Note: the PDK is modified. The flow below ran on ASAP7 with modified .lib files, in which the cells' delays, pin capacitances and power were randomly rescaled. The results are therefore not those of the original ASAP7. The other PDK files (.lef, .gds, wire RC) are unchanged.

<file path="src/rtl/axi_10g_ethernet_0_arp_resolver.sv">
// ARP resolver: IPv4 -> MAC cache with ARP request generation, retry and timeout.
module axi_10g_ethernet_0_arp_resolver #(
  parameter logic [47:0] BOARD_MAC      = 48'h02_00_c0_a8_0a_0a,
  parameter logic [31:0] BOARD_IP       = {8'd192, 8'd168, 8'd2, 8'd20},
  parameter int unsigned CACHE_DEPTH    = 16,
  parameter int unsigned TIMEOUT_CYCLES = 156250,
  parameter int unsigned MAX_RETRIES    = 3
) (
  input  logic        aclk,
  input  logic        aresetn,
  input  logic        lookup_valid,
  input  logic [31:0] lookup_ip,
  output logic        lookup_ready,
  output logic        resp_valid,
  output logic        resp_hit,
  output logic [47:0] resp_mac,
  input  logic        arp_rx_valid,
  input  logic [31:0] arp_rx_ip,
  input  logic [47:0] arp_rx_mac,
  input  logic        cache_flush,
  output logic [63:0] tx_axis_tdata,
  output logic [7:0]  tx_axis_tkeep,
  output logic        tx_axis_tvalid,
  output logic        tx_axis_tlast,
  input  logic        tx_axis_tready
);

  localparam int unsigned PW = (CACHE_DEPTH > 1) ? $clog2(CACHE_DEPTH) : 1;
  localparam int unsigned TW = $clog2(TIMEOUT_CYCLES);
  localparam int unsigned RW = 4;

  typedef enum logic [2:0] {ST_IDLE, ST_LOOKUP, ST_SEND, ST_WAIT, ST_RESP} state_t;

  state_t          state_q;
  logic [31:0]     pend_ip_q;
  logic            res_hit_q;
  logic [47:0]     res_mac_q;
  logic [RW-1:0]   retries_q;
  logic [TW-1:0]   timer_q;
  logic [2:0]      beat_q;
  logic            lookup_ready_q, resp_valid_q, resp_hit_q;
  logic [47:0]     resp_mac_q;
  logic [63:0]     tdata_q;
  logic [7:0]      tkeep_q;
  logic            tvalid_q, tlast_q;

  logic [CACHE_DEPTH-1:0] valid_q;
  logic [31:0]            ip_q  [CACHE_DEPTH];
  logic [47:0]            mac_q [CACHE_DEPTH];
  logic [PW-1:0]          wr_ptr_q;

  logic            lk_hit, rx_hit, learn, rx_for_pend;
  logic [47:0]     lk_mac;
  logic [PW-1:0]   rx_idx, learn_idx;
  logic [479:0]    frame_be;
  logic [511:0]    frame_le;
  logic [2:0]      nb;

  assign lookup_ready   = lookup_ready_q;
  assign resp_valid     = resp_valid_q;
  assign resp_hit       = resp_hit_q;
  assign resp_mac       = resp_mac_q;
  assign tx_axis_tdata  = tdata_q;
  assign tx_axis_tkeep  = tkeep_q;
  assign tx_axis_tvalid = tvalid_q;
  assign tx_axis_tlast  = tlast_q;

  // Broadcast ARP request frame, wire byte order, 60 bytes including zero pad.
  assign frame_be = {48'hffff_ffff_ffff, BOARD_MAC, 16'h0806, 16'h0001, 16'h0800,
                     8'h06, 8'h04, 16'h0001, BOARD_MAC, BOARD_IP, 48'h0,
                     pend_ip_q, 144'h0};

  // Re-pack so wire byte k sits at bits [8k+7:8k]; bytes 60..63 stay zero.
  always_comb begin
    frame_le = '0;
    for (int i = 0; i < 60; i++) begin
      frame_le[8*i +: 8] = frame_be[479-8*i -: 8];
    end
  end

  assign nb          = beat_q + 3'd1;
  assign rx_for_pend = arp_rx_valid && (arp_rx_ip == pend_ip_q);
  assign learn       = arp_rx_valid && (arp_rx_ip != 32'h0) && !cache_flush;
  assign learn_idx   = rx_hit ? rx_idx : wr_ptr_q;

  // Parallel cache search for the pending lookup and for the learn address.
  always_comb begin
    lk_hit = 1'b0;
    lk_mac = '0;
    rx_hit = 1'b0;
    rx_idx = '0;
    for (int i = 0; i < CACHE_DEPTH; i++) begin
      if (valid_q[i] && (ip_q[i] == pend_ip_q)) begin
        lk_hit = 1'b1;
        lk_mac = mac_q[i];
      end
      if (valid_q[i] && (ip_q[i] == arp_rx_ip)) begin
        rx_hit = 1'b1;
        rx_idx = PW'(i);
      end
    end
  end

  // Cache valid bits and replacement pointer; flush wins over a learn.
  always_ff @(posedge aclk or negedge aresetn) begin
    if (!aresetn) begin
      valid_q  <= '0;
      wr_ptr_q <= '0;
    end else if (cache_flush) begin
      valid_q  <= '0;
      wr_ptr_q <= '0;
    end else if (learn) begin
      valid_q[learn_idx] <= 1'b1;
      if (!rx_hit) begin
        wr_ptr_q <= (wr_ptr_q == PW'(CACHE_DEPTH - 1)) ? '0 : wr_ptr_q + PW'(1);
      end
    end
  end

  // Cache payload storage; qualified by the valid bits so no reset needed.
  always_ff @(posedge aclk) begin
    if (learn) begin
      ip_q[learn_idx]  <= arp_rx_ip;
      mac_q[learn_idx] <= arp_rx_mac;
    end
  end

  // Resolver FSM with registered handshake, response and stream outputs.
  always_ff @(posedge aclk or negedge aresetn) begin
    if (!aresetn) begin
      state_q        <= ST_IDLE;
      pend_ip_q      <= '0;
      res_hit_q      <= 1'b0;
      res_mac_q      <= '0;
      retries_q      <= '0;
      timer_q        <= '0;
      beat_q         <= '0;
      lookup_ready_q <= 1'b0;
      resp_valid_q   <= 1'b0;
      resp_hit_q     <= 1'b0;
      resp_mac_q     <= '0;
      tdata_q        <= '0;
      tkeep_q        <= '0;
      tvalid_q       <= 1'b0;
      tlast_q        <= 1'b0;
    end else begin
      resp_valid_q <= 1'b0;
      case (state_q)
        ST_IDLE: begin
          if (lookup_valid && lookup_ready_q) begin
            pend_ip_q      <= lookup_ip;
            lookup_ready_q <= 1'b0;
            state_q        <= ST_LOOKUP;
          end else begin
            lookup_ready_q <= 1'b1;
          end
        end
        ST_LOOKUP: begin
          if (rx_for_pend) begin
            res_hit_q <= 1'b1;
            res_mac_q <= arp_rx_mac;
            state_q   <= ST_RESP;
          end else if (lk_hit) begin
            res_hit_q <= 1'b1;
            res_mac_q <= lk_mac;
            state_q   <= ST_RESP;
          end else begin
            retries_q <= '0;
            tvalid_q  <= 1'b1;
            tdata_q   <= frame_le[63:0];
            tkeep_q   <= 8'hFF;
            tlast_q   <= 1'b0;
            beat_q    <= '0;
            state_q   <= ST_SEND;
          end
        end
        ST_SEND: begin
          if (tvalid_q && tx_axis_tready) begin
            if (beat_q == 3'd7) begin
              tvalid_q <= 1'b0;
              tlast_q  <= 1'b0;
              tkeep_q  <= '0;
              tdata_q  <= '0;
              timer_q  <= '0;
              state_q  <= ST_WAIT;
            end else begin
              beat_q  <= nb;
              tdata_q <= frame_le[{nb, 6'd0} +: 64];
              tkeep_q <= (nb == 3'd7) ? 8'h0F : 8'hFF;
              tlast_q <= (nb == 3'd7);
            end
          end
        end
        ST_WAIT: begin
          if (rx_for_pend) begin
            res_hit_q <= 1'b1;
            res_mac_q <= arp_rx_mac;
            state_q   <= ST_RESP;
          end else if (timer_q == TW'(TIMEOUT_CYCLES - 1)) begin
            if (retries_q < RW'(MAX_RETRIES)) begin
              retries_q <= retries_q + RW'(1);
              tvalid_q  <= 1'b1;
              tdata_q   <= frame_le[63:0];
              tkeep_q   <= 8'hFF;
              tlast_q   <= 1'b0;
              beat_q    <= '0;
              state_q   <= ST_SEND;
            end else begin
              res_hit_q <= 1'b0;
              res_mac_q <= '0;
              state_q   <= ST_RESP;
            end
          end else begin
            timer_q <= timer_q + TW'(1);
          end
        end
        ST_RESP: begin
          resp_valid_q   <= 1'b1;
          resp_hit_q     <= res_hit_q;
          resp_mac_q     <= res_hit_q ? res_mac_q : 48'h0;
          lookup_ready_q <= 1'b1;
          state_q        <= ST_IDLE;
        end
        default: state_q <= ST_IDLE;
      endcase
    end
  end

endmodule

</file>
<file path="config.mk">
export PLATFORM = asap7
export DESIGN_NAME = axi_10g_ethernet_0_arp_resolver
export DESIGN_NICKNAME = d
export VERILOG_FILES = /design/src/rtl/axi_10g_ethernet_0_arp_resolver.sv
export SDC_FILE = /design/constraint.sdc
export NUM_CORES = 2
export LEC_CHECK = 0
export BC_NLDM_LIB_FILES = /design/modified/asap7sc7p5t_AO_RVT_FF_nldm_211120.lib /design/modified/asap7sc7p5t_INVBUF_RVT_FF_nldm_220122.lib /design/modified/asap7sc7p5t_OA_RVT_FF_nldm_211120.lib /design/modified/asap7sc7p5t_SIMPLE_RVT_FF_nldm_211120.lib /design/modified/asap7sc7p5t_SEQ_RVT_FF_nldm_220123.lib
export BUFFER_PORTS_ARGS = -buffer_cell BUFx2_ASAP7_75t_R
export CAP_MARGIN = 5
export CORE_ASPECT_RATIO = 0.75
export CORE_UTILIZATION = 68
export CORNER = BC
export DETAILED_ROUTE_END_ITERATION = 8
export GPL_TIMING_DRIVEN = 1
export PLACE_DENSITY_LB_ADDON = 0.08
export SLEW_MARGIN = 5
export SYNTH_ARGS = -nofsm -noshare
export SYNTH_HDL_FRONTEND = slang
export SYNTH_SLANG_ARGS = --single-unit
</file>
<file path="constraint.sdc">
# times in ps, capacitances in fF
create_clock -name aclk -period 601 [get_ports aclk]
set_input_delay 120.2 -clock aclk [delete_from_list [all_inputs] [get_ports aclk]]
set_output_delay 120.2 -clock aclk [all_outputs]
set_load 5 [all_outputs]
</file>
<file path="asap7_excerpts/config.mk">
# Some lines of asap7/config.mk
# A value set with ?= is a default, which the design's own settings replace.
export DONT_USE_CELLS          = *x1p*_ASAP7* *xp*_ASAP7*
export DONT_USE_CELLS          += SDF* ICG*
export IO_PLACER_H             ?= M4
export IO_PLACER_V             ?= M5
export MIN_ROUTING_LAYER       ?= M2
export MIN_CLK_ROUTING_LAYER   ?= M4
export MAX_ROUTING_LAYER       ?= M7
</file>
<file path="asap7_excerpts/tech.lef">
# Some lines of asap7/lef/asap7_tech_1x_201209.lef
LAYER M2
  TYPE ROUTING ;
  DIRECTION HORIZONTAL ;
  WIDTH 0.018 ;
  PITCH 0.045 0.036 ;
END M2
LAYER M3
  TYPE ROUTING ;
  DIRECTION VERTICAL ;
  PITCH 0.036 ;
  WIDTH 0.018 ;
END M3
LAYER M4
  TYPE ROUTING ;
  DIRECTION HORIZONTAL ;
  PITCH 0.048 ;
  WIDTH 0.024 ;
END M4
LAYER M5
  TYPE ROUTING ;
  DIRECTION VERTICAL ;
  PITCH 0.048 ;
  WIDTH 0.024 ;
END M5
LAYER M6
  TYPE ROUTING ;
  DIRECTION HORIZONTAL ;
  PITCH 0.064 ;
  WIDTH 0.032 ;
END M6
LAYER M7
  TYPE ROUTING ;
  DIRECTION VERTICAL ;
  PITCH 0.064 ;
  WIDTH 0.032 ;
  TYPE ROUTING ;
  DIRECTION VERTICAL ;
END M7
# Some lines of asap7/lef/asap7sc7p5t_28_R_1x_220121a.lef
SITE asap7sc7p5t
  CLASS CORE ;
  SIZE 0.054 BY 0.270 ;
END asap7sc7p5t
</file>
<file path="asap7_excerpts/setRC.tcl">
# Some lines of asap7/setRC.tcl
# kohm/um and fF/um, for estimates until the routed wires are extracted.
set_layer_rc -layer M2 -resistance 4.62311E-02 -capacitance 1.84542E-01
set_layer_rc -layer M3 -resistance 3.63251E-02 -capacitance 1.53955E-01
set_layer_rc -layer M4 -resistance 2.03083E-02 -capacitance 1.89434E-01
set_layer_rc -layer M5 -resistance 1.93005E-02 -capacitance 1.71593E-01
set_layer_rc -layer M6 -resistance 1.18619E-02 -capacitance 1.76146E-01
set_layer_rc -layer M7 -resistance 1.25311E-02 -capacitance 1.47030E-01
set_wire_rc -signal -resistance 3.23151E-02 -capacitance 1.73323E-01
set_wire_rc -clock -resistance 5.13971E-02 -capacitance 1.44549E-01
</file>
<file path="asap7_excerpts/modified/cells.lib">
/* modified .lib: these are not the original PDK's values */
/* An excerpt, not the whole library; the values are the modified ones that the flow read. It holds,
   for a selection of cell families, the type with the most total area after synthesis. Some cells
   of the worst setup path after layout are included. Some of that path's arcs have their delay
   table, with only the index points near the path's slews and loads. Of an arc's conditions, only
   those that set its delay on the path are kept. Further tables are examples, with their first few
   index points only. Units and nominal conditions, the same in each file, are given once. Other
   cells, attributes and tables are omitted. */
/* /design/modified/asap7sc7p5t_AO_RVT_FF_nldm_211120.lib (modified) */
library (asap7sc7p5t_AO_RVT_FF_nldm_211120) {
  delay_model : table_lookup;
  capacitive_load_unit (1,ff);
  leakage_power_unit : "1pW";
  time_unit : "1ps";
  voltage_unit : "1V";
  input_threshold_pct_fall : 50;
  input_threshold_pct_rise : 50;
  nom_voltage : 0.77;
  output_threshold_pct_fall : 50;
  output_threshold_pct_rise : 50;
  slew_lower_threshold_pct_fall : 10;
  slew_lower_threshold_pct_rise : 10;
  slew_upper_threshold_pct_fall : 90;
  slew_upper_threshold_pct_rise : 90;
  lu_table_template (delay_template_7x7_x1) {
    variable_1 : input_net_transition;
    variable_2 : total_output_net_capacitance;
  }
  cell (AO21x1_ASAP7_75t_R) {
    area : 0.08748;
    leakage_power () {
      value : 89.3965;
    }
    pin (Y) {
      direction : output;
      function : "(A1 * A2) + (B)";
    }
    pin (A1) {
      direction : input;
      capacitance : 0.582808;
    }
    pin (A2) {
      direction : input;
      capacitance : 0.596123;
    }
    pin (B) {
      direction : input;
      capacitance : 0.596395;
    }
  }
  cell (AO222x2_ASAP7_75t_R) {
    area : 0.17496;
    pin (Y) {
      direction : output;
      function : "(A1 * A2) + (B1 * B2) + (C1 * C2)";
      timing () {
        related_pin : "B1";
        timing_sense : positive_unate;
        timing_type : combinational;
        when : "(A1 * !A2 * B2 * !C1 * !C2)";
        cell_rise (delay_template_7x7_x1) {
          index_1 ("80, 160, 320");
          index_2 ("1.44, 2.88, 5.76");
          values ( \
            "31.6303, 34.2563, 38.5857", \
            "39.0352, 41.9187, 46.421", \
            "47.9056, 51.166, 56.1161" \
          );
        }
      }
    }
    pin (A1) {
      direction : input;
      capacitance : 0.575288;
    }
    pin (A2) {
      direction : input;
      capacitance : 0.543203;
    }
    pin (B1) {
      direction : input;
      capacitance : 0.571683;
    }
    pin (B2) {
      direction : input;
      capacitance : 0.528055;
    }
    pin (C1) {
      direction : input;
      capacitance : 0.613221;
    }
    pin (C2) {
      direction : input;
      capacitance : 0.572792;
    }
  }
}
/* /design/modified/asap7sc7p5t_INVBUF_RVT_FF_nldm_220122.lib (modified) */
library (asap7sc7p5t_INVBUF_RVT_FF_nldm_211120) {
  lu_table_template (delay_template_7x7_x1) {
    variable_1 : input_net_transition;
    variable_2 : total_output_net_capacitance;
  }
  cell (BUFx2_ASAP7_75t_R) {
    area : 0.0729;
    leakage_power () {
      value : 103.505;
    }
    pin (Y) {
      direction : output;
      function : "A";
    }
    pin (A) {
      direction : input;
      capacitance : 0.461634;
    }
  }
  cell (BUFx6f_ASAP7_75t_R) {
    area : 0.1458;
    pin (Y) {
      direction : output;
      function : "A";
      timing () {
        related_pin : "A";
        timing_sense : positive_unate;
        timing_type : combinational;
        cell_rise (delay_template_7x7_x1) {
          index_1 ("80, 160, 320");
          index_2 ("11.52, 23.04");
          values ( \
            "29.6392, 35.3431", \
            "35.8076, 41.6092", \
            "42.9564, 49.1487" \
          );
        }
      }
    }
    pin (A) {
      direction : input;
      capacitance : 1.06653;
    }
  }
  cell (INVx1_ASAP7_75t_R) {
    area : 0.04374;
    leakage_power () {
      value : 41.0964;
    }
    pin (Y) {
      direction : output;
      function : "!A";
      timing () {
        related_pin : "A";
        timing_sense : negative_unate;
        timing_type : combinational;
        cell_rise (delay_template_7x7_x1) {
          index_1 ("80, 160");
          index_2 ("11.52, 23.04");
          values ( \
            "58.4996, 88.1623", \
            "78.9849, 115.264" \
          );
        }
      }
    }
    pin (A) {
      direction : input;
      capacitance : 0.615344;
    }
  }
}
/* /design/modified/asap7sc7p5t_OA_RVT_FF_nldm_211120.lib (modified) */
library (asap7sc7p5t_OA_RVT_FF_nldm_211120) {
  lu_table_template (delay_template_7x7_x1) {
    variable_1 : input_net_transition;
    variable_2 : total_output_net_capacitance;
  }
  power_lut_template (power_template_7x7_x1) {
    variable_1 : input_transition_time;
    variable_2 : total_output_net_capacitance;
  }
  cell (OA21x2_ASAP7_75t_R) {
    area : 0.10206;
    leakage_power () {
      value : 174.038;
    }
    pin (Y) {
      direction : output;
      function : "(A1 * B) + (A2 * B)";
      internal_power () {
        related_pin : "B";
        when : "(!A1 * A2)";
        rise_power (power_template_7x7_x1) {
          index_1 ("5, 10, 20");
          index_2 ("1.44, 2.88, 5.76");
          values ( \
            "0.271953, 0.284538, 0.298563", \
            "0.264563, 0.276313, 0.291083", \
            "0.258606, 0.267015, 0.272194" \
          );
        }
      }
    }
    pin (A1) {
      direction : input;
      capacitance : 0.500869;
    }
    pin (A2) {
      direction : input;
      capacitance : 0.525277;
    }
    pin (B) {
      direction : input;
      capacitance : 0.51542;
    }
  }
  cell (OA31x2_ASAP7_75t_R) {
    area : 0.2187;
    pin (Y) {
      direction : output;
      function : "(A1 * B1) + (A2 * B1) + (A3 * B1)";
      timing () {
        related_pin : "A1";
        timing_sense : positive_unate;
        timing_type : combinational;
        cell_rise (delay_template_7x7_x1) {
          index_1 ("20, 40");
          index_2 ("1.44, 2.88, 5.76");
          values ( \
            "17.481, 19.4042, 22.6074", \
            "21.2928, 23.1705, 26.2488" \
          );
        }
      }
    }
    pin (A1) {
      direction : input;
      capacitance : 0.791256;
    }
    pin (A2) {
      direction : input;
      capacitance : 0.794744;
    }
    pin (A3) {
      direction : input;
      capacitance : 0.938539;
    }
    pin (B1) {
      direction : input;
      capacitance : 0.450493;
    }
  }
}
/* /design/modified/asap7sc7p5t_SIMPLE_RVT_FF_nldm_211120.lib (modified) */
library (asap7sc7p5t_SIMPLE_RVT_FF_nldm_250407) {
  lu_table_template (delay_template_7x7) {
    variable_1 : input_net_transition;
    variable_2 : total_output_net_capacitance;
  }
  power_lut_template (power_template_7x7) {
    variable_1 : input_transition_time;
    variable_2 : total_output_net_capacitance;
  }
  cell (AND2x2_ASAP7_75t_R) {
    area : 0.08748;
    cell_leakage_power : 179.123;
    leakage_power () {
      value : 179.123;
    }
    pin (Y) {
      direction : output;
      function : "(A * B)";
    }
    pin (A) {
      direction : input;
      capacitance : 0.508974;
    }
    pin (B) {
      direction : input;
      capacitance : 0.51931;
    }
  }
  cell (AND5x1_ASAP7_75t_R) {
    area : 0.11664;
    pin (Y) {
      direction : output;
      function : "(A * B * C * D * E)";
      timing () {
        related_pin : "C";
        timing_sense : positive_unate;
        timing_type : combinational;
        cell_rise (delay_template_7x7) {
          index_1 ("10, 20");
          index_2 ("5.76, 11.52");
          values ( \
            "44.5943, 61.1517", \
            "46.2179, 62.7676" \
          );
        }
      }
    }
    pin (A) {
      direction : input;
      capacitance : 0.509203;
    }
    pin (B) {
      direction : input;
      capacitance : 0.468935;
    }
    pin (C) {
      direction : input;
      capacitance : 0.467663;
    }
    pin (D) {
      direction : input;
      capacitance : 0.467374;
    }
    pin (E) {
      direction : input;
      capacitance : 0.504365;
    }
  }
  cell (NAND2x1_ASAP7_75t_R) {
    area : 0.08748;
    cell_leakage_power : 118.297;
    leakage_power () {
      value : 118.297;
    }
    pin (Y) {
      direction : output;
      function : "(!A) + (!B)";
      internal_power () {
        related_pin : "B";
        rise_power (power_template_7x7) {
          index_1 ("5, 10, 20");
          index_2 ("0.72, 1.44");
          values ( \
            "0.277121, 0.302983", \
            "0.252751, 0.275189", \
            "0.244135, 0.257559" \
          );
        }
      }
    }
    pin (A) {
      direction : input;
      capacitance : 1.18688;
    }
    pin (B) {
      direction : input;
      capacitance : 1.1886;
    }
  }
  cell (NAND2x2_ASAP7_75t_R) {
    area : 0.1458;
    pin (Y) {
      direction : output;
      function : "(!A) + (!B)";
      timing () {
        related_pin : "B";
        timing_sense : negative_unate;
        timing_type : combinational;
        cell_rise (delay_template_7x7) {
          index_1 ("40, 80");
          index_2 ("11.52, 23.04, 46.08");
          values ( \
            "37.5623, 55.6496, 91.4468", \
            "50.1996, 71.7796, 108.008" \
          );
        }
      }
    }
    pin (A) {
      direction : input;
      capacitance : 2.309;
    }
    pin (B) {
      direction : input;
      capacitance : 2.44394;
    }
  }
  cell (NOR2x1_ASAP7_75t_R) {
    area : 0.08748;
    cell_leakage_power : 66.057;
    leakage_power () {
      value : 66.057;
    }
    pin (Y) {
      direction : output;
      function : "(!A * !B)";
      timing () {
        related_pin : "A";
        timing_sense : negative_unate;
        timing_type : combinational;
        cell_rise (delay_template_7x7) {
          index_1 ("5, 10");
          index_2 ("0.72, 1.44");
          values ( \
            "7.41358, 9.47765", \
            "8.74522, 10.8752" \
          );
        }
      }
    }
    pin (A) {
      direction : input;
      capacitance : 1.01318;
    }
    pin (B) {
      direction : input;
      capacitance : 1.0269;
    }
  }
  cell (OR4x1_ASAP7_75t_R) {
    area : 0.10206;
    cell_leakage_power : 143.409;
    leakage_power () {
      value : 143.409;
    }
    pin (Y) {
      direction : output;
      function : "(A) + (B) + (C) + (D)";
      timing () {
        related_pin : "B";
        timing_sense : positive_unate;
        timing_type : combinational;
        cell_rise (delay_template_7x7) {
          index_1 ("5, 10, 20");
          index_2 ("11.52, 23.04");
          values ( \
            "27.5229, 48.6557", \
            "28.5877, 49.7211", \
            "30.1888, 51.3271" \
          );
        }
      }
    }
    pin (A) {
      direction : input;
      capacitance : 0.689777;
    }
    pin (B) {
      direction : input;
      capacitance : 0.644327;
    }
    pin (C) {
      direction : input;
      capacitance : 0.642951;
    }
    pin (D) {
      direction : input;
      capacitance : 0.661965;
    }
  }
  cell (TIEHIx1_ASAP7_75t_R) {
    area : 0.04374;
    cell_leakage_power : 1.38375;
    leakage_power () {
      value : 1.38375;
    }
    pin (H) {
      direction : output;
      function : "1";
    }
  }
  cell (XOR2x2_ASAP7_75t_R) {
    area : 0.16038;
    cell_leakage_power : 242.889;
    leakage_power () {
      value : 242.889;
    }
    pin (Y) {
      direction : output;
      function : "(A * !B) + (!A * B)";
      timing () {
        related_pin : "A";
        timing_sense : non_unate;
        timing_type : combinational;
        cell_rise (delay_template_7x7) {
          index_1 ("5, 10, 20");
          index_2 ("1.44, 2.88");
          values ( \
            "15.2561, 16.9635", \
            "16.2252, 17.9353", \
            "17.9106, 19.6221" \
          );
        }
      }
    }
    pin (A) {
      direction : input;
      capacitance : 1.01574;
    }
    pin (B) {
      direction : input;
      capacitance : 1.10337;
    }
  }
}
/* /design/modified/asap7sc7p5t_SEQ_RVT_FF_nldm_220123.lib (modified) */
library (asap7sc7p5t_SEQ_RVT_FF_nldm_220123) {
  lu_table_template (delay_template_7x7) {
    variable_1 : input_net_transition;
    variable_2 : total_output_net_capacitance;
  }
  power_lut_template (passive_power_template_7x1) {
    variable_1 : input_transition_time;
  }
  cell (DFFASRHQNx1_ASAP7_75t_R) {
    area : 0.37908;
    pin (QN) {
      direction : output;
      function : "IQN";
      timing () {
        related_pin : "CLK";
        timing_sense : non_unate;
        timing_type : rising_edge;
        cell_fall (delay_template_7x7) {
          index_1 ("10, 20, 40");
          index_2 ("23.04, 46.08");
          values ( \
            "71.83, 109.868", \
            "73.8159, 111.831", \
            "76.79, 114.84" \
          );
        }
      }
    }
    pin (CLK) {
      direction : input;
      capacitance : 0.422648;
    }
    pin (D) {
      direction : input;
      capacitance : 0.52368;
    }
    pin (RESETN) {
      direction : input;
      capacitance : 0.674444;
    }
    pin (SETN) {
      direction : input;
      capacitance : 0.978146;
    }
    ff (IQN,IQNN) {
      clear : "!SETN";
      clocked_on : "CLK";
      next_state : "!D";
      preset : "!RESETN";
    }
  }
  cell (DFFHQNx1_ASAP7_75t_R) {
    area : 0.2916;
    leakage_power () {
      value : 218.512;
    }
    pin (QN) {
      direction : output;
      function : "IQN";
    }
    pin (CLK) {
      direction : input;
      capacitance : 0.438488;
      internal_power () {
        when : "(!D * !QN)";
        fall_power (passive_power_template_7x1) {
          index_1 ("5, 10, 20");
          values ( \
            "0.788333, 0.78197, 0.776306" \
          );
        }
      }
    }
    pin (D) {
      direction : input;
      capacitance : 0.521934;
    }
    ff (IQN,IQNN) {
      clocked_on : "CLK";
      next_state : "!D";
    }
  }
}
</file>
Results with the modified .lib:
Yosys cells after proc, flatten, opt, wreduce, memory -nomap -nowiden
Memories as Yosys holds them, arrays and structs flattened.
Cells that the tools add are included.
{"block": "totals", "elab_cells": 289, "mem_count": 2, "ram_bits": 1280, "output_inout_bits": 125, "ff_bits": 254, "in_bits": 118}
{"name": "mac_q", "words": 16, "word_bits": 48, "rd": 16, "rd_clocked_by_memory_dff": 0, "write_ports": 1, "line_no": "49", "text": "logic [47:0] mac_q [CACHE_DEPTH];"}
{"name": "ip_q", "words": 16, "word_bits": 32, "rd": 16, "rd_clocked_by_memory_dff": 0, "write_ports": 1, "line_no": "48", "text": "logic [31:0] ip_q [CACHE_DEPTH];"}
{"block": "op_classes", "n_reduce_logical": 55, "n_shift": 1, "mux": 151, "bitwise_logic": 1, "add_sub_neg": 4, "n_eq_ne": 55, "magnitude_cmp": 3}
{"op": "$eq 32x32->1", "count": 33}
{"op": "$mux 48", "count": 22}
{"op": "$shiftx 512x10->64", "count": 1}
{"op": "$mux 64", "count": 7}
{"op": "$pmux 64 s3", "count": 1}
{"op": "$mux 4", "count": 24}
{"op": "$pmux 48 s2", "count": 1}
{"op": "$mux 18", "count": 4}
{"op": "$mux 8", "count": 8}
{"op": "$mux 1", "count": 57}
{"op": "$mux 3", "count": 15}
{"op": "$logic_and 1x1->1", "count": 38}
{"op": "$pmux 18 s2", "count": 1}
{"op": "$mux 16", "count": 2}
{"op": "$reduce_bool 32->1", "count": 1}
{"op": "$pmux 8 s3", "count": 1}
{"op": "$ne 2x2->1 const B", "count": 11}
{"op": "$add 18x1->18 const B", "count": 1}
{"op": "$eq 18x18->1 const B", "count": 1}
{"op": "$or 16x16->16", "count": 1}
{"op": "$reduce_and 8->1", "count": 2}
{"op": "$pmux 3 s4", "count": 1}
{"op": "$eq 3x3->1 const B", "count": 3}
{"op": "$ne 3x3->1 const B", "count": 3}
{"op": "22 further kinds", "count": 31}

Longest topological paths before layout
An unclocked memory read counts as a cell.
{"block": "logic_depth", "ltp_word": 27, "ltp_mapped": 18, "ltp_nobuf": 12}

Least setup slack after synthesis
Ideal clock, no wire load.
{"block": "synth_path", "path_kind": "input to register", "start": "in arp_rx_ip[15]", "end": "mem ip_q[6][30]", "setup_slack_ps": 179.7, "cell_stages": 18, "n_path_buf": 6, "setup_ps": 10.5, "arrival_time_ps": 410.8, "required_ps": 590.5, "cell_sequence": "BUFx3 BUFx3 XNOR2x2 OR4x1 OR5x1 OR5x1 AND4x1 AND3x1 OR5x1 NOR2x2 BUFx6f INVx2 AO21x1 BUFx4f BUFx6f BUFx12f NAND2x1 OA21x2"}
{"block": "synth_between", "elab_chain_cells": 19, "elab_cells_between_ends": 69, "cone_classes": "eq/ne (16); mux (34); reduce/logical (19)"}
{"element": "start: declaration", "line_no": "18", "text": "input logic [31:0] arp_rx_ip,"}
{"element": "$eq 32x32->1", "line_no": "97", "text": "if (valid_q[i] && (ip_q[i] == arp_rx_ip)) begin"}
{"element": "$logic_and 1x1->1", "line_no": "97"}
{"element": "$mux 1 (16 in series)", "line_no": "97"}
{"element": "$mux 4", "line_no": "84", "text": "assign learn_idx = rx_hit ? rx_idx : wr_ptr_q;"}
{"element": "end: declaration", "line_no": "48"}
Several ways; a longest one is shown, not always the timed one.

Final worst setup path
{"block": "layout_path", "start": "reg pend_ip_q[12]", "end": "reg res_mac_q[35]"}
{"block": "layout_between", "elab_chain_cells": 21, "elab_cells_between_ends": 74, "cone_classes": "eq/ne (20); mux (36); reduce/logical (18)"}
{"element": "start: declaration", "line_no": "35", "text": "logic [31:0] pend_ip_q;"}
{"element": "start signal: assignment", "line_no": "151", "text": "pend_ip_q <= lookup_ip;"}
{"element": "$eq 32x32->1", "line_no": "93", "text": "if (valid_q[i] && (ip_q[i] == pend_ip_q)) begin"}
{"element": "$logic_and 1x1->1", "line_no": "93"}
{"element": "$mux 48 (16 in series)", "line_no": "93"}
{"element": "$mux 48", "line_no": "163", "text": "end else if (lk_hit) begin"}
{"element": "$mux 48", "line_no": "159", "text": "if (rx_for_pend) begin"}
{"element": "$pmux 48 s2", "line_no": "148", "text": "case (state_q)"}
{"element": "end signal: assignment", "line_no": "161", "text": "res_mac_q <= arp_rx_mac;"}
{"element": "end signal: assignment", "line_no": "165", "text": "res_mac_q <= lk_mac;"}
{"element": "end signal: assignment", "line_no": "197", "text": "res_mac_q <= arp_rx_mac;"}
{"element": "end: declaration", "line_no": "37", "text": "logic [47:0] res_mac_q;"}
Several ways; a longest one is shown, not always the timed one. The select of a mux whose other input is x is not followed.
A chain may end at the register's enable or synchronous reset.

The excerpt's cells in the synthesized netlist
{"cell_type": "DFFHQNx1", "count": 1280, "total_area_um2": 373.248}
{"cell_type": "OA21x2", "count": 1284, "total_area_um2": 131.045}
{"cell_type": "NAND2x1", "count": 975, "total_area_um2": 85.293}
{"cell_type": "DFFASRHQNx1", "count": 222, "total_area_um2": 84.156}
{"cell_type": "AO21x1", "count": 670, "total_area_um2": 58.612}
{"cell_type": "XOR2x2", "count": 297, "total_area_um2": 47.633}
{"cell_type": "BUFx2", "count": 602, "total_area_um2": 43.886}
{"cell_type": "INVx1", "count": 622, "total_area_um2": 27.206}
{"cell_type": "OR4x1", "count": 219, "total_area_um2": 22.351}
{"cell_type": "NOR2x1", "count": 250, "total_area_um2": 21.870}
{"cell_type": "OA31x2", "count": 46, "total_area_um2": 10.060}
{"cell_type": "AND2x2", "count": 100, "total_area_um2": 8.748}
{"cell_type": "BUFx6f", "count": 37, "total_area_um2": 5.395}
{"cell_type": "AO222x2", "count": 22, "total_area_um2": 3.849}
{"cell_type": "AND5x1", "count": 7, "total_area_um2": 0.816}
{"cell_type": "NAND2x2", "count": 5, "total_area_um2": 0.729}
{"cell_type": "TIEHIx1", "count": 1, "total_area_um2": 0.044}
{"cell_type": "other types (28)", "count": 1814, "total_area_um2": 230.670}
{"cell_type": "all cells", "count": 8453, "total_area_um2": 1155.611}

Cell delays on the worst setup path of the routed design
Extracted parasitics: loads include the wires, and delays are computed at the effective capacitance, not at the whole load.
{"block": "layout_path_start", "path_kind": "register to register", "launch_clock_arrival_ps": 77.9}
{"cell_type": "DFFASRHQNx1", "arc": "CLK to QN", "edges": "rise to fall", "wire_delay_in_ps": 0.0, "input_slew_ps": 12.5, "load_cap_fF": 29.07, "arc_delay_ps": 71.0, "t_out_ps": 148.9}
{"cell_type": "INVx1", "arc": "A to Y", "edges": "fall to rise", "wire_delay_in_ps": 22.7, "input_slew_ps": 137.6, "load_cap_fF": 13.41, "arc_delay_ps": 77.9, "t_out_ps": 249.5}
{"cell_type": "AO222x2", "arc": "B1 to Y", "edges": "rise to rise", "wire_delay_in_ps": 2.9, "input_slew_ps": 107.8, "load_cap_fF": 0.74, "arc_delay_ps": 32.9, "t_out_ps": 285.3}
{"cell_type": "OR4x1", "arc": "B to Y", "edges": "rise to rise", "wire_delay_in_ps": 0.1, "input_slew_ps": 9.5, "load_cap_fF": 13.03, "arc_delay_ps": 23.9, "t_out_ps": 309.2}
{"cell_type": "AND4x1", "arc": "B to Y", "edges": "rise to rise", "wire_delay_in_ps": 13.4, "input_slew_ps": 73.2, "load_cap_fF": 0.76, "arc_delay_ps": 31.5, "t_out_ps": 354.1}
{"cell_type": "AND5x1", "arc": "C to Y", "edges": "rise to rise", "wire_delay_in_ps": 0.1, "input_slew_ps": 12.0, "load_cap_fF": 4.53, "arc_delay_ps": 40.8, "t_out_ps": 395.0}
{"cell_type": "AND4x1", "arc": "B to Y", "edges": "rise to rise", "wire_delay_in_ps": 1.6, "input_slew_ps": 36.9, "load_cap_fF": 5.05, "arc_delay_ps": 41.4, "t_out_ps": 438.0}
{"cell_type": "AOI211x1", "arc": "C to Y", "edges": "rise to fall", "wire_delay_in_ps": 0.8, "input_slew_ps": 38.7, "load_cap_fF": 4.03, "arc_delay_ps": 21.1, "t_out_ps": 459.9}
{"cell_type": "NAND2x2", "arc": "B to Y", "edges": "fall to rise", "wire_delay_in_ps": 0.7, "input_slew_ps": 43.9, "load_cap_fF": 26.54, "arc_delay_ps": 55.7, "t_out_ps": 516.3}
{"cell_type": "BUFx6f", "arc": "A to Y", "edges": "rise to rise", "wire_delay_in_ps": 18.8, "input_slew_ps": 122.0, "load_cap_fF": 17.28, "arc_delay_ps": 33.9, "t_out_ps": 568.9}
{"cell_type": "OA31x2", "arc": "A1 to Y", "edges": "rise to rise", "wire_delay_in_ps": 4.6, "input_slew_ps": 29.5, "load_cap_fF": 0.81, "arc_delay_ps": 18.4, "t_out_ps": 592.0}
{"block": "layout_capture", "arrival_time_ps": 592.1, "required_ps": 666.0, "setup_slack_ps": 74.0}

Results with the modified .lib:
==> out/qor.log <==
qor: sta.rsz_0062_raised_after_global_routing no
qor: worst_setup_path.crit_required 666 ps
qor: route.detail_route.wirelength 34400 um
qor: worst_setup_path.cpMaxStageDelayCell INVx1_ASAP7_75t_R
qor: route.vias 86.7k
qor: clock_tree.clkSinkCount 1502
qor: sta.max_freq 1900 MHz
qor: global_route.largest_net_degree_at_the_start_of_global_routing 85
qor: sta.worst-slew-pin-transition 246 ps
qor: clock_tree.cts_tree done
qor: sta.slew-limit-headroom 23.2%
qor: floorplanning.die_w 49.6 um
qor: job.cap_violations 0
qor: sta.clock-skew-final 10.1 ps
qor: synth.synth_area 1160 um^2
qor: synth.synth-seq-area-share 39.6%
qor: synth.largest_cells_by_area_after_synthesis DFFHQNx1_ASAP7_75t_R (32%), OA21x2_ASAP7_75t_R (11%), NAND2x1_ASAP7_75t_R (7.4%)
qor: placement.placement.io_buffers 242
qor: synth.ys_types 45
qor: global_route.grt_overflow 0
qor: synth.synth_async_sr_flop_share 14.8%
qor: clock_tree.clock_pin_slew_worst_setup_and_hold_paths 13 ps
qor: power.clock_power_share 36.2%
qor: sta.totalNegativeSetupSlack 0 ps
qor: route.remaining_drc_errors 0
qor: power.power.net_switching 0.00197 W
qor: synth.synth-warning-count 1
qor: sta.layout_worst_path_cycle_share 87.7%
qor: min_path.hold_path_class flop to flop
qor: route.dr.first_iter.drc_count 2782
qor: final_layout.finalNetCount 8597
qor: final_layout.postLayoutCellArea 1200 um^2
qor: clock_tree.cts_inserted_buffers 80
qor: floorplanning.pin_count 243
qor: worst_setup_path.worst_stage_delay_on_the_critical_path 78 ps
qor: clock_tree.post_cts_hold_buffer_count 0
qor: route.final_antenna_net_count 0
qor: power.leakagePower 1220 nW
qor: worst_setup_path.critPathKind flop to flop
qor: clock_tree.cts_setup_buffers 0
qor: worst_setup_path.r2r-end res_mac_q[35]
qor: route.number_of_iterations_in_the_first_detailed_routing_pass 8
qor: sta.slew_viol_final 0
qor: placement.place_area 1160 um^2
qor: min_path.min_to resp_mac[0]
qor: power.switching_share 20.7%
qor: synth.synth_ff_type DFFHQNx1_ASAP7_75t_R
qor: power.cell_area_power_density 7950 nW/um^2
qor: global_route.via_count_of_the_first_global_routing_pass 72.3k
qor: run_status.run_status finished clean
qor: worst_setup_path.worst_setup_path_start_kind flop
qor: placement.placed_wire_length_estimate_after_detailed_placement 22400 um
qor: synth.synth_top_area_share 32.3%
qor: synth.ys_ff_latch 1502
qor: global_route.grt_pass1_wl 47700 um
qor: floorplanning.core_region_area 1680 um^2
qor: sta.timing.final.hold_violations 0
qor: clock_tree.cts_buffer_depth 3
qor: worst_setup_path.critical_path.cell_chain INVx1 > AO222x2 > OR4x1 > AND4x1 > AND5x1 > AND4x1 > AOI211x1 > NAND2x2 > BUFx6f > OA31x2
qor: worst_setup_path.crit_arrival 592 ps
qor: clock_tree.insertion_delay 81 ps
qor: synth.cell_taking_the_most_area_after_synthesis DFFHQNx1_ASAP7_75t_R
qor: sta.setup_viol_count_final 0
qor: worst_setup_path.worstPathMaxFanout 14
qor: placement.dp_slack 69.3 ps
qor: floorplanning.floorplan.die_area 1870 um^2
qor: synth.post_synth_inst_count 8453
qor: synth.synthesis.area_per_instance 0.137 um^2
qor: clock_tree.cts.htree.levels 3
qor: placement.place.gp.congestion 0.695
qor: sta.fin_crit 527 ps
qor: min_path.hold_path_depth 1
qor: final_layout.area_delta_synth_final 3.93%
qor: final_layout.count_of_inserted_antenna_diode_cells 0
qor: worst_setup_path.critPathMostFrequentCell AND4x1_ASAP7_75t_R
qor: power.p_seq_share 49.2%
qor: power.power.ir.vdd_worst 4.63 mV
qor: floorplanning.starting_density_of_the_core 68.7%
qor: route.wl_per_cell 3.88 um
qor: worst_setup_path.ff2ff_path_depth 10
qor: floorplanning.std_cell_rows 131
qor: worst_setup_path.regToRegSetupSlack 74 ps
qor: final_layout.proportion_of_layout_cells_with_a_drive_suffix_above_1 34.2%
qor: worst_setup_path.worst_setup_path_end_kind flop
qor: worst_setup_path.rr_startpoint pend_ip_q[12]
qor: sta.worst_slack 74.0 ps
qor: floorplanning.dieHeight 37.7 um
qor: clock_tree.clk_root_buffer_cell BUFx16f_ASAP7_75t_R
qor: global_route.global_route.usage.total 21.0%
qor: clock_tree.cts.repair.resized 0
qor: route.vias_per_cell 9.77
qor: power.power.share.combinational 14.6%
qor: min_path.min-delay-start resp_mac[0]
qor: power.total_power 0.00955 W
qor: power.intPower 0.00758 W
[sequential cells by signal (all words and copies together), names as in the netlist, 3 cells and up]
signal,flops
timer_q,18
valid_q,16
ip_q,512
wr_ptr_q,4
mac_q,768
res_mac_q,48
state_q,3
pend_ip_q,32
retries_q,4
tx_axis_tdata,38
resp_mac,48
beat_q,3
[cell usage in the layout (no fill, tap or decap), types with 78 or more instances in the layout]
cell type,n
AND2x2_ASAP7_75t_R,100
AO21x1_ASAP7_75t_R,662
AO221x1_ASAP7_75t_R,253
AO22x1_ASAP7_75t_R,211
BUFx2_ASAP7_75t_R,251
BUFx3_ASAP7_75t_R,222
BUFx6f_ASAP7_75t_R,89
DFFASRHQNx1_ASAP7_75t_R,222
DFFHQNx1_ASAP7_75t_R,1280
INVx1_ASAP7_75t_R,621
NAND2x1_ASAP7_75t_R,972
NOR2x1_ASAP7_75t_R,249
OA211x2_ASAP7_75t_R,78
OA21x2_ASAP7_75t_R,1284
OAI21x1_ASAP7_75t_R,149
OAI22x1_ASAP7_75t_R,137
OR3x1_ASAP7_75t_R,98
OR4x1_ASAP7_75t_R,219
TIEHIx1_ASAP7_75t_R,222
XNOR2x2_ASAP7_75t_R,230
XOR2x2_ASAP7_75t_R,297
[power groups by stage]
stage / logic (W) / registers, W / clock network, W
floorplan: 0.00124 / 0.00478 / 0
global placement: 0.00135 / 0.00482 / 0
detailed placement: 0.00137 / 0.00482 / 0
CTS: 0.00137 / 0.00470 / 0.00343
global route: 0.00142 / 0.00471 / 0.00353
finish: 0.00139 / 0.00470 / 0.00346
[worst max-delay path: cells and delay by family, from the launching register on]
kind | cells | cell delay [ps]
simple gates | 5 | 193
buf+inv | 2 | 112
compound gates | 3 | 72
flops | 1 | 71
[synthesized netlist by cell type (22+ instances only)]
library cell / count
DFFASRHQNx1_ASAP7_75t_R: 222
OR2x2_ASAP7_75t_R: 66
DFFHQNx1_ASAP7_75t_R: 1280
BUFx4f_ASAP7_75t_R: 29
AO222x2_ASAP7_75t_R: 22
AND4x1_ASAP7_75t_R: 43
OAI22x1_ASAP7_75t_R: 137
AO221x1_ASAP7_75t_R: 253
OR5x1_ASAP7_75t_R: 69
AND2x2_ASAP7_75t_R: 100
OA22x2_ASAP7_75t_R: 52
BUFx3_ASAP7_75t_R: 154
OA211x2_ASAP7_75t_R: 78
AOI211x1_ASAP7_75t_R: 47
XOR2x2_ASAP7_75t_R: 297
NOR2x1_ASAP7_75t_R: 250
INVx1_ASAP7_75t_R: 622
OR4x1_ASAP7_75t_R: 219
XNOR2x2_ASAP7_75t_R: 230
AO21x1_ASAP7_75t_R: 670
BUFx6f_ASAP7_75t_R: 37
NAND2x1_ASAP7_75t_R: 975
AND3x1_ASAP7_75t_R: 66
AOI21x1_ASAP7_75t_R: 65
BUFx2_ASAP7_75t_R: 602
AO22x1_ASAP7_75t_R: 211
OA21x2_ASAP7_75t_R: 1284
OR3x1_ASAP7_75t_R: 101
OAI21x1_ASAP7_75t_R: 149
OA31x2_ASAP7_75t_R: 46
[kinds of logic (layout without fill, tap and decap cells)]
group                  count (synthesis)  after routing  share of synthesized area, %
AO/OA/AOI/OAI                       3044           3044                          29.7
AND/OR/NAND/NOR                     1915           1915                          15.1
flip-flops                          1502           1502                          39.6
buffers and inverters               1457           1327                          8.20
XOR/XNOR                             534            534                          7.42
other                                  1            222                       0.00379
[worst max-delay path by stage]
stage / depth (start not counted) / slack (ps) / start / to
after floorplan: 18 / 180 / arp_rx_ip[15] / ip_q[6][30]
after global placement: 15 / 68 / arp_rx_ip[18] / mac_q[3][35]
after detailed placement: 14 / 69 / arp_rx_ip[18] / ip_q[13][10]
after CTS: 13 / 107 / pend_ip_q[4] / res_mac_q[31]
after global routing: 11 / 83 / pend_ip_q[12] / res_mac_q[46]
final: 10 / 74 / pend_ip_q[12] / res_mac_q[35]
[metrics by stage]
stage | std cells | util (%) | hold slack (ps)
after floorplan | 8674 | - | 24.4
after global placement | 8725 | 68.8 | 25.1
after detailed placement | 8725 | 68.8 | 25.2
after CTS | 8872 | 71.4 | 25.4
after global routing | 8872 | 71.4 | 26.2
final | 8872 | 71.4 | 25.4
[cell type report]
class | instances | area [um^2]
multi-input combinational | 5493 | 604
fill | 8356 | 482
inverter | 632 | 27.8
tie | 222 | 9.71
clock inverter | 29 | 3.24
clock buffer | 118 | 39.6
timing repair buffer | 548 | 49.5
tap | 328 | 9.56
sequential | 1502 | 457
[per-layer routing]
layer / wire (um) / global-route usage, % / vias to the layer above
M7: 23 / 0.109 / -
M6: 306 / 0.758 / 13
M5: 1190 / 4.17 / 191
M4: 8020 / 13.6 / 1269
M3: 14400 / 36.9 / 9895
M2: 10600 / 49.4 / 46384
M1: - / - / 28950
Power figures use the tool's default switching activity.
